===== src/rtl/robot_pkg.sv =====
// Shared types and constants for the wall-following trash-clearing robot controller.
package robot_pkg;

  typedef enum logic [2:0] {
    FIRST_MOVE = 3'd0,
    SEARCH     = 3'd1,
    ROTATE     = 3'd2,
    REMOVE     = 3'd3,
    STANDBY    = 3'd4,
    STUCK      = 3'd5
  } state_e;

  typedef enum logic [2:0] {
    ActNone,
    ActFront,
    ActSideTurn,
    ActAwayTurn,
    ActRemove
  } action_e;

  localparam logic TURN_CCW = 1'b0;
  localparam logic TURN_CW  = 1'b1;

  localparam int unsigned HAND_LEFT  = 0;
  localparam int unsigned HAND_RIGHT = 1;

endpackage


===== src/rtl/robot_remove_timer.sv =====
// Down-counter timing one trash removal; expired_o is high once the remove budget is spent.
module robot_remove_timer #(
  parameter int unsigned Cycles = 3
) (
  input  logic clk_i,
  input  logic rst_ni,
  input  logic start_i,
  input  logic abort_i,
  output logic expired_o
);

  localparam int unsigned CntW = (Cycles > 1) ? $clog2(Cycles) : 1;

  logic [CntW-1:0] cnt_d, cnt_q;

  // start_i coincides with the first remove cycle, so only Cycles-1 more remain.
  always_comb begin
    cnt_d = cnt_q;
    if (abort_i) begin
      cnt_d = '0;
    end else if (start_i) begin
      cnt_d = CntW'(Cycles - 1);
    end else if (cnt_q != '0) begin
      cnt_d = cnt_q - 1'b1;
    end
  end

  always_ff @(posedge clk_i or negedge rst_ni) begin
    if (!rst_ni) begin
      cnt_q <= '0;
    end else begin
      cnt_q <= cnt_d;
    end
  end

  assign expired_o = (cnt_q == '0);

endmodule


===== src/rtl/robot_ctrl_p.sv =====
// Wall-following robot controller: picks one registered action per cycle from wall,
// trash and exit sensors, clears trash, and flags exit or a stuck condition.
module robot_ctrl_p
  import robot_pkg::*;
#(
  parameter int unsigned REMOVE_CYCLES = 3,
  parameter int unsigned STUCK_LIMIT   = 4,
  parameter int unsigned CNT_W         = 16,
  parameter int unsigned HAND          = HAND_LEFT
) (
  input  logic             clock,
  input  logic             reset,
  input  logic             head,
  input  logic             side,
  input  logic             barrier,
  input  logic             under,
  output logic             front,
  output logic             turn,
  output logic             turn_dir,
  output logic             remove,
  output logic             stuck,
  output logic             done,
  output logic [CNT_W-1:0] move_count
);

  localparam logic        SideDir = (HAND == HAND_RIGHT) ? TURN_CW : TURN_CCW;
  localparam logic        AwayDir = (HAND == HAND_RIGHT) ? TURN_CCW : TURN_CW;
  localparam int unsigned TcW     = $clog2(STUCK_LIMIT + 1);

  state_e  act_state, next_state;
  action_e rule_act, act;

  logic             side_turn_d, side_turn_q;
  logic [TcW-1:0]   turn_cnt_d, turn_cnt_q;
  logic [CNT_W-1:0] move_count_d, move_count_q;
  logic             front_d, front_q, turn_d, turn_q, turn_dir_d, turn_dir_q;
  logic             remove_d, remove_q, stuck_d, stuck_q, done_d, done_q;
  logic             timer_start, timer_abort, timer_expired;

  // The first move has no wall to follow yet, so it never takes a side-turn.
  always_comb begin
    rule_act = ActAwayTurn;
    if (barrier) begin
      rule_act = ActRemove;
    end else if (!side && !side_turn_q && (act_state != FIRST_MOVE)) begin
      rule_act = ActSideTurn;
    end else if (!head) begin
      rule_act = ActFront;
    end
  end

  always_comb begin
    next_state = act_state;
    act        = ActNone;
    case (act_state)
      FIRST_MOVE, SEARCH, ROTATE, REMOVE: begin
        if (under) begin
          next_state = STANDBY;
        end else if (turn_cnt_q >= TcW'(STUCK_LIMIT)) begin
          next_state = STUCK;
        end else if ((act_state == REMOVE) && barrier && timer_expired) begin
          next_state = SEARCH;
        end else begin
          act = rule_act;
          case (rule_act)
            ActRemove: next_state = REMOVE;
            ActFront:  next_state = SEARCH;
            default:   next_state = ROTATE;
          endcase
          if ((act_state == FIRST_MOVE) && (rule_act != ActRemove)) begin
            next_state = side ? SEARCH : FIRST_MOVE;
          end
        end
      end
      default: ;
    endcase
  end

  assign timer_start = (act == ActRemove) && (act_state != REMOVE);
  assign timer_abort = (act_state == REMOVE) && (next_state != REMOVE);

  always_comb begin
    front_d      = (act == ActFront);
    turn_d       = (act == ActSideTurn) || (act == ActAwayTurn);
    turn_dir_d   = (act == ActSideTurn) ? SideDir : ((act == ActAwayTurn) ? AwayDir : 1'b0);
    remove_d     = (act == ActRemove);
    side_turn_d  = (act == ActSideTurn);
    done_d       = done_q | (next_state == STANDBY);
    stuck_d      = stuck_q | (next_state == STUCK);

    turn_cnt_d = turn_cnt_q;
    if (front_d) begin
      turn_cnt_d = '0;
    end else if (turn_d && (turn_cnt_q < TcW'(STUCK_LIMIT))) begin
      turn_cnt_d = turn_cnt_q + 1'b1;
    end

    move_count_d = move_count_q;
    if (front_d && (move_count_q != {CNT_W{1'b1}})) begin
      move_count_d = move_count_q + 1'b1;
    end
  end

  always_ff @(posedge clock or negedge reset) begin
    if (!reset) begin
      act_state    <= FIRST_MOVE;
      side_turn_q  <= 1'b0;
      turn_cnt_q   <= '0;
      move_count_q <= '0;
      front_q      <= 1'b0;
      turn_q       <= 1'b0;
      turn_dir_q   <= 1'b0;
      remove_q     <= 1'b0;
      stuck_q      <= 1'b0;
      done_q       <= 1'b0;
    end else begin
      act_state    <= next_state;
      side_turn_q  <= side_turn_d;
      turn_cnt_q   <= turn_cnt_d;
      move_count_q <= move_count_d;
      front_q      <= front_d;
      turn_q       <= turn_d;
      turn_dir_q   <= turn_dir_d;
      remove_q     <= remove_d;
      stuck_q      <= stuck_d;
      done_q       <= done_d;
    end
  end

  robot_remove_timer #(
    .Cycles(REMOVE_CYCLES)
  ) u_remove_timer (
    .clk_i    (clock),
    .rst_ni   (reset),
    .start_i  (timer_start),
    .abort_i  (timer_abort),
    .expired_o(timer_expired)
  );

  assign front      = front_q;
  assign turn       = turn_q;
  assign turn_dir   = turn_dir_q;
  assign remove     = remove_q;
  assign stuck      = stuck_q;
  assign done       = done_q;
  assign move_count = move_count_q;

endmodule

===== config.mk =====
export PLATFORM = ihp-sg13g2
export DESIGN_NAME = robot_ctrl_p
export DESIGN_NICKNAME = d
export VERILOG_FILES = /design/src/rtl/robot_pkg.sv /design/src/rtl/robot_remove_timer.sv /design/src/rtl/robot_ctrl_p.sv
export SDC_FILE = /design/constraint.sdc
export NUM_CORES = 1
export LEC_CHECK = 0
export BUFFER_PORTS_ARGS = -buffer_cell sg13g2_buf_2
export CAP_MARGIN = 30
export CELL_PAD_IN_SITES_DETAIL_PLACEMENT = 1
export CELL_PAD_IN_SITES_GLOBAL_PLACEMENT = 2
export CORE_AREA = 18 18 103 106
export DETAILED_ROUTE_END_ITERATION = 12
export DIE_AREA = 0 0 121 124
export MAX_ROUTING_LAYER = Metal4
export PLACE_DENSITY = 0.76
export SLEW_MARGIN = 10
export SYNTH_ARGS = -nofsm -noshare
export SYNTH_HDL_FRONTEND = slang
export SYNTH_HIERARCHICAL = 1
export SYNTH_SLANG_ARGS = --single-unit
export TNS_END_PERCENT = 50

===== constraint.sdc =====
create_clock -name clock -period 1.5 [get_ports clock]
set_input_delay 0.075 -clock clock [delete_from_list [all_inputs] [get_ports clock]]
set_output_delay 0.075 -clock clock [all_outputs]
set_load 0.02 [all_outputs]

==> results of run 1 <==
==> through the flow <==
stage                     setup WS (ns)  power [uW]  cell area (um^2)  hold WS (ns)
after global routing             0.0607        1620              3000        0.0171
after global placement            0.215        1160              2870         0.267
after floorplan                   0.269        1140              2600         0.165
after CTS                         0.164        1580              3000        0.0234
after detailed placement          0.173        1160              2870         0.263
final                             0.161        1570              3000        0.0328
==> flip-flops by register name (all words and copies together) (netlist names) <==
signal	flops
turn_cnt_q	3
side_turn_q	1
stuck	1
front	1
move_count	16
turn_dir	1
done	1
u_remove_timer/cnt_q	2
act_state	3
remove	1
turn	1
==> cells by family after synthesis <==
family / share of synthesized area (%)
compound gates: 7.53
mux: 2.09
xor+xnor: 5.58
buf+inv: 3.56
simple gates: 22.9
flops: 58.4
==> final timing paths <==
| kind | to | slack (ns) | start | cells past startpoint |
|---|---|---|---|---|
| min in group asynchronous | move_count[1] | 0.07 | reset | 1 |
| max in group asynchronous | move_count[7] | 1.01 | reset | 3 |
| worst max register to register | move_count[10] | 0.16 | act_state[2] | 6 |
| worst min register to register | done | 0.29 | done | 1 |
| worst min-delay path | turn_dir | 0.03 | head | 2 |
| worst max-delay path | move_count[10] | 0.16 | act_state[2] | 6 |
==> synth_stat cells, drive strengths merged <==
| library cell | number |
|---|---|
| dfrbpq | 31 |
| nand2 | 12 |
| inv | 11 |
| nor2 | 11 |
| o21ai | 9 |
| a21oi | 8 |
| nand4 | 6 |
| nor3 | 6 |
| xnor2 | 6 |
| and4 | 4 |
| nand3 | 4 |
| xor2 | 4 |
| and2 | 3 |
| mux2 | 3 |
| nor2b | 3 |
| nor4 | 3 |
| a21o | 2 |
| and3 | 2 |
| buf | 2 |
| nand2b | 2 |
| or2 | 2 |
| or3 | 2 |
| a22oi | 1 |
| nand3b | 1 |
==> layer usage <==
layer,global-route usage [%],vias to the layer above
Metal1,-,584
Metal2,11.3,466
Metal3,6.84,2
Metal4,0,0
Metal5,-,-
==> power breakdown <==
group | switching (uW) | total (uW) | internal, uW
combinational | 26.7 | 41.6 | 14.9
clock | 194 | 415 | 221
sequential | 5.64 | 1110 | 1100
total | 226 | 1570 | 1340
==> layout make-up <==
cell class,instances,area [um^2]
clock buffers,9,131
inverters,11,61.7
repair buffers,33,296
fillers,517,4340
flip-flops and latches,31,1520
multi-input cells,94,991
clock inverters,1,5.44
==> impl_metrics.csv, run 1 <==
group,metric,value,unit
run_status,status,"finished clean",
clock_tree,cts_sinks,31,
clock_tree,cts_resized,0,
global_routing,grt_pass1_wl,7.10,mm
sta,worst_clock_skew,0.00508,ns
route,post_drt_wl_per_cell,25.0,um
route,routed-wl-metal3,1.89,mm
clock_tree,clk_latency,0.22,ns
worst_setup_path,end_kind,"flip-flop",
synthesis,avgSynthCellArea,18.9,um^2
synthesis,synth.top_cells.by_area,"dfrbpq_1 (58%), xnor2_1 (3.3%), o21ai_1 (3.1%), nand2_1 (3.1%), nor2_1 (3.1%)",
clock_tree,cts_tree,"built",
finish,diodes,0,
synthesis,synth.distinct_cells,31,
worst_setup_path,slowest_delay,0.24,ns
finish,stdcell_count,179,
worst_setup_path,critPathRequiredTime,1.61,ns
sta,worstMarginPinSlew,0.214,ns
global_routing,grt_max_degree,9,
synthesis,yosys_warnings,4,
global_routing,grt_pass1_vias,1155,
synthesis,netlist_instances,138,
global_routing,track_usage,6.12,%
sta,setup_viol,0,
route,drtIter0Drc,38,
route,viasPerCell,5.88,
place,dp_cells,169,
worst_setup_path,crit_path_cell_trace,"or3_2 > a21oi_2 > and4_1 > buf_1 > nand4_1 > xnor2_1",
clock_tree,postCtsSetupRepairBufs,0,
sta,maxSlewViolCount,0,
pwr,peakVddDrop,0.00257,V
worst_setup_path,path_delay_family,"simple AND/OR/NAND/NOR gates",
synthesis,ys_seq_elements,31,
die,initial_utilization,35.4,%
clock_tree,cts_hold_buf,0,
min_path,min_path_type,"primary input to flip-flop",
finish,finish.utilization,40.9,%
clock_tree,cts_max_level,3,
worst_setup_path,critPathArrivalTime,1.44,ns
route,highest_layer,"Metal4",
route,metal2Wirelength,2.57,mm
clock_tree,cts_inserted_buffers,9,
die,nWellTaps,0,
synthesis,postSynthNetCount,144,
die,die_area,15000,um^2
pwr,leakage,0.267,uW
sta,relSlewSlack,91.5,%
sta,finalHoldViolations,0,
clock_tree,clockRootBuffer,"buf_4",
route,antenna_left,0,
synthesis,yosysTopAreaCell,"dfrbpq_1",
worst_setup_path,criticalPathCategory,"flip-flop to flip-flop",
finish,drive_gt1_share,25.1,%
die,boundaryPins,28,
pwr,p_per_area,521,nW/um^2
sta,rsz0062_at_grt,"false",
finish,final_common_cell,"dfrbpq_1",
synthesis,synth_area,2600,um^2
sta,timing.final.crit_share,89.3,%
clock_tree,clk_pin_slew,0.04,ns
finish,fin_nets,186,
worst_setup_path,path_buf_inv,1,
worst_setup_path,start_kind,"flip-flop",
sta,max_freq,0.747,GHz
die,rows,23,
run,maxCapViolations,0,
finish,syn2layout_area_growth,15.4,%
place,hpwl,3.49,mm
global_routing,antenna_found_initial,0,
clock_tree,cts.path.max_buffers,2,
global_routing,grt_overflow_total,0,
route,post-route-drc-count,0,
synthesis,ys_seq_area_share,58.4,%
die,die_w,121,um
sta,fanout_violations,0,
place,gp_congestion,0.560,
sta,timing.final.crit_period,1.34,ns
place,portBuffers,27,
synthesis,yosys.area.top_type_share,58.4,%
route,drtPass1Iterations,3,
worst_setup_path,critPathMaxFanout,8,
die,fp.coreArea,7340,um^2
die,die_h,124,um
finish,final_cell_mix,"dfrbpq_1 (31), buf_2 (27), nor2_1 (11), inv_1 (11), nand2_1 (11)",
route,wl_metal4,10,um
sta,fin_setup_tns,0,ns
route,wirelength,4.47,mm
worst_setup_path,cp_slowest_cell,"and4_1",
route,vias,1052,
Note: power is estimated with default switching activity, not from simulation.
==> run 2: changes to the inputs <==
--- a/config.mk
+++ b/config.mk
@@ -5,15 +5,16 @@
 export SDC_FILE = /design/constraint.sdc
 export NUM_CORES = 1
 export LEC_CHECK = 0
+export ABC_AREA = 1
 export BUFFER_PORTS_ARGS = -buffer_cell sg13g2_buf_2
 export CAP_MARGIN = 30
 export CELL_PAD_IN_SITES_DETAIL_PLACEMENT = 1
 export CELL_PAD_IN_SITES_GLOBAL_PLACEMENT = 2
-export CORE_AREA = 18 18 103 106
+export CORE_AREA = 18 18 105 108
 export DETAILED_ROUTE_END_ITERATION = 12
-export DIE_AREA = 0 0 121 124
+export DIE_AREA = 0 0 123 126
 export MAX_ROUTING_LAYER = Metal4
-export PLACE_DENSITY = 0.76
+export PLACE_DENSITY = 0.75
 export SLEW_MARGIN = 10
 export SYNTH_ARGS = -nofsm -noshare
 export SYNTH_HDL_FRONTEND = slang
==> run 2 against run 1 <==
Against the previous run: setup slack improved by 0.030 ns; utilization barely moved; sequential power barely moved; worst hold slack improved by 0.012 ns; combinational power fell by 38%; area after synthesis rose by 0.63%; cell count rose by 15%; critical path type unchanged; critical endpoint is now move_count[12]; largest cell class unchanged; largest power group unchanged.
==> impl_metrics.csv, run 2 <==
group,metric,value,unit
global_routing,antenna_found_initial,0,
die,nWellTaps,0,
sta,worstMarginPinSlew,0.237,ns
route,vias,1137,
worst_setup_path,criticalPathCategory,"flip-flop to flip-flop",
worst_setup_path,slowest_delay,0.22,ns
worst_setup_path,critPathRequiredTime,1.60,ns
sta,fin_setup_tns,0,ns
clock_tree,cts_max_level,3,
clock_tree,cts.path.max_buffers,2,
clock_tree,cts_resized,0,
pwr,power.share.clock,27.3,%
die,die_w,123,um
synthesis,yosys_warnings,4,
min_path,min_to,"remove",
clock_tree,cts_hold_buf,0,
worst_setup_path,reg2regPathDepth,11,
die,die_area,15500,um^2
clock_tree,cts_sinks,31,
clock_tree,clk_latency,0.22,ns
worst_setup_path,path_common_cell,"nor2_2",
worst_setup_path,critPathArrivalTime,1.41,ns
sta,worst_clock_skew,0.00543,ns
worst_setup_path,critPathMaxFanout,4,
clock_tree,postCtsSetupRepairBufs,0,
pwr,p_sw,216,uW
global_routing,grt_pass1_wl,7.82,mm
sta,relSlewSlack,90.5,%
pwr,swShare,14.1,%
die,die_h,126,um
global_routing,track_usage,6.48,%
sta,setup_viol,0,
run_status,status,"finished clean",
synthesis,ys_seq_elements,31,
sta,finalHoldViolations,0,
worst_setup_path,rr_startpoint,"move_count[1]",
finish,syn2layout_area_growth,17.4,%
global_routing,grt_overflow_total,0,
worst_setup_path,path_buf_inv,2,
worst_setup_path,r2r_setup_slack,0.19,ns
sta,timing.final.crit_period,1.31,ns
run,maxCapViolations,0,
route,drtIter0Drc,40,
finish,regArea,1520,um^2
finish,largest_reg_flops,16,
finish,fin_nets,212,
global_routing,grt_max_degree,9,
worst_setup_path,crit_path_cell_trace,"nand2_1 > nor3_1 > nand3_1 > nor2_2 > nand4_1 > buf_2 > nor4_2 > inv_1 > nor2_2 > nor2_1 > nor2b_1",
route,drtPass1Iterations,4,
route,viasPerCell,5.55,
place,gp_congestion,0.587,
sta,rsz0062_at_grt,"false",
pwr,p_per_area,499,nW/um^2
synthesis,yosysTopAreaCell,"dfrbpq_1",
pwr,leakage,0.266,uW
clock_tree,clockRootBuffer,"buf_4",
clock_tree,cts_inserted_buffers,9,
pwr,seq_power_share,71.0,%
global_routing,grt_pass1_vias,1299,
place,portBuffers,27,
synthesis,synth.distinct_cells,25,
finish,final_common_cell,"dfrbpq_1",
route,post_drt_wl_per_cell,23.2,um
sta,maxSlewViolCount,0,
die,fp.coreArea,7510,um^2
synthesis,synth_most_common_cell,"dfrbpq_1",
synthesis,netlist_instances,158,
synthesis,synth_area,2620,um^2
synthesis,synth_common_cells,"dfrbpq_1 (31), inv_1 (26), nor2_1 (20)",
place,hpwl,3.83,mm
finish,multi_input_area,914,um^2
min_path,hold_start,"barrier",
pwr,p_total,1530,uW
finish,final_cell_mix,"dfrbpq_1 (31), buf_2 (28), inv_1 (27)",
clock_tree,clk_pin_slew,0.04,ns
synthesis,synth_ff_type,"dfrbpq_1",
finish,drive_gt1_share,24.9,%
worst_setup_path,end_kind,"flip-flop",
pwr,internal-power,1320,uW
clock_tree,cts_tree,"built",
min_path,min_path_type,"primary input to flip-flop",
min_path,worstHoldPathCells,3,
finish,fillers,554,
route,post-route-drc-count,0,
die,rows,23,
route,wirelength,4.75,mm
synthesis,postSynthNetCount,164,
sta,timing.final.crit_share,87.3,%
die,initial_utilization,34.9,%
synthesis,ys_seq_area_share,58.0,%
worst_setup_path,start_kind,"flip-flop",
finish,diodes,0,
synthesis,yosys.area.top_type_share,58.0,%
sta,max_freq,0.764,GHz
die,boundaryPins,28,
worst_setup_path,crit-reg2reg-capture,"move_count[12]",
worst_setup_path,cp_slowest_cell,"dfrbpq_1",
synthesis,avgSynthCellArea,16.6,um^2
synthesis,synth.top_cells.by_area,"dfrbpq_1 (58%), nor2_1 (5.5%), inv_1 (5.4%), nand2_1 (3.9%), nor3_1 (2.8%)",
pwr,comb_power_share,1.7,%
pwr,peakVddDrop,0.00201,V
sta,fanout_violations,0,
worst_setup_path,path_delay_family,"simple AND/OR/NAND/NOR gates",
route,antenna_left,0,
[run 2: cell types whose count changed after synthesis, sizes merged, moves of 4 or more]
cell	before	now
o21ai	9	2
and4	4	0
nand2	12	16
nor2	11	24
inv	11	31
[run 2: worst max-delay path by stage]
stage | from | to | slack (ns) | cells after the start
global placement | move_count[1] | move_count[13] | 0.15 | 9
finish | move_count[1] | move_count[12] | 0.19 | 11
floorplan | move_count[1] | move_count[12] | 0.16 | 8
CTS | move_count[1] | move_count[12] | 0.12 | 10
global route | move_count[1] | move_count[13] | 0.01 | 10
detailed placement | move_count[1] | move_count[13] | 0.15 | 9
[run 2: metrics by stage]
| step | hold WS [ns] | setup WS (ns) | utilization, % | instance area (um^2) | cells |
|---|---|---|---|---|---|
| floorplan | 0.172 | 0.160 | - | 2620 | 158 |
| global placement | 0.263 | 0.151 | 39.0 | 2930 | 194 |
| detailed placement | 0.272 | 0.148 | 39.0 | 2930 | 194 |
| CTS | 0.0342 | 0.120 | 40.8 | 3060 | 204 |
| global route | 0.0281 | 0.00986 | 40.9 | 3070 | 205 |
| finish | 0.0446 | 0.191 | 40.9 | 3070 | 205 |
[run 2: cells by family after synthesis]
family,after synthesis,share of synthesized area (%)
AND/OR/NAND/NOR,76,26.2
flip-flops,31,58.0
buffers and inverters,31,7.07
AO/OA/AOI/OAI,14,5.40
XOR/XNOR,6,3.33
[run 2: layout make-up]
cell class	instances	share of cell area (%)
clock buffers	9	4.25
flip-flops and latches	31	49.4
repair buffers	37	10.4
clock inverters	1	0.177
inverters	31	6.02
multi-input cells	96	29.8
[run 2: power by group through the flow]
stage	clock network, uW	registers (uW)	logic (uW)
final	419	1090	25.9
after global routing	475	1090	30.2
after CTS	434	1090	27.1
after detailed placement	0	1100	27.0
after global placement	0	1100	26.2
after floorplan	0	1100	6.02
[run 2: routing by layer]
layer / vias to the layer above / share of wire (%) / track usage, % / wire length, um
Metal2: 507 / 57 / 11.7 / 2700
Metal3: 4 / 42 / 7.42 / 2020
Metal1: 626 / - / - / -
Metal5: - / 0 / - / 0
Metal4: 0 / 0.67 / 0 / 32
[run 2: tightest hold or removal path: stages]
cell,delay (ns)
buf_2,0.07
inv_4,0.03
nor2_1,0.05
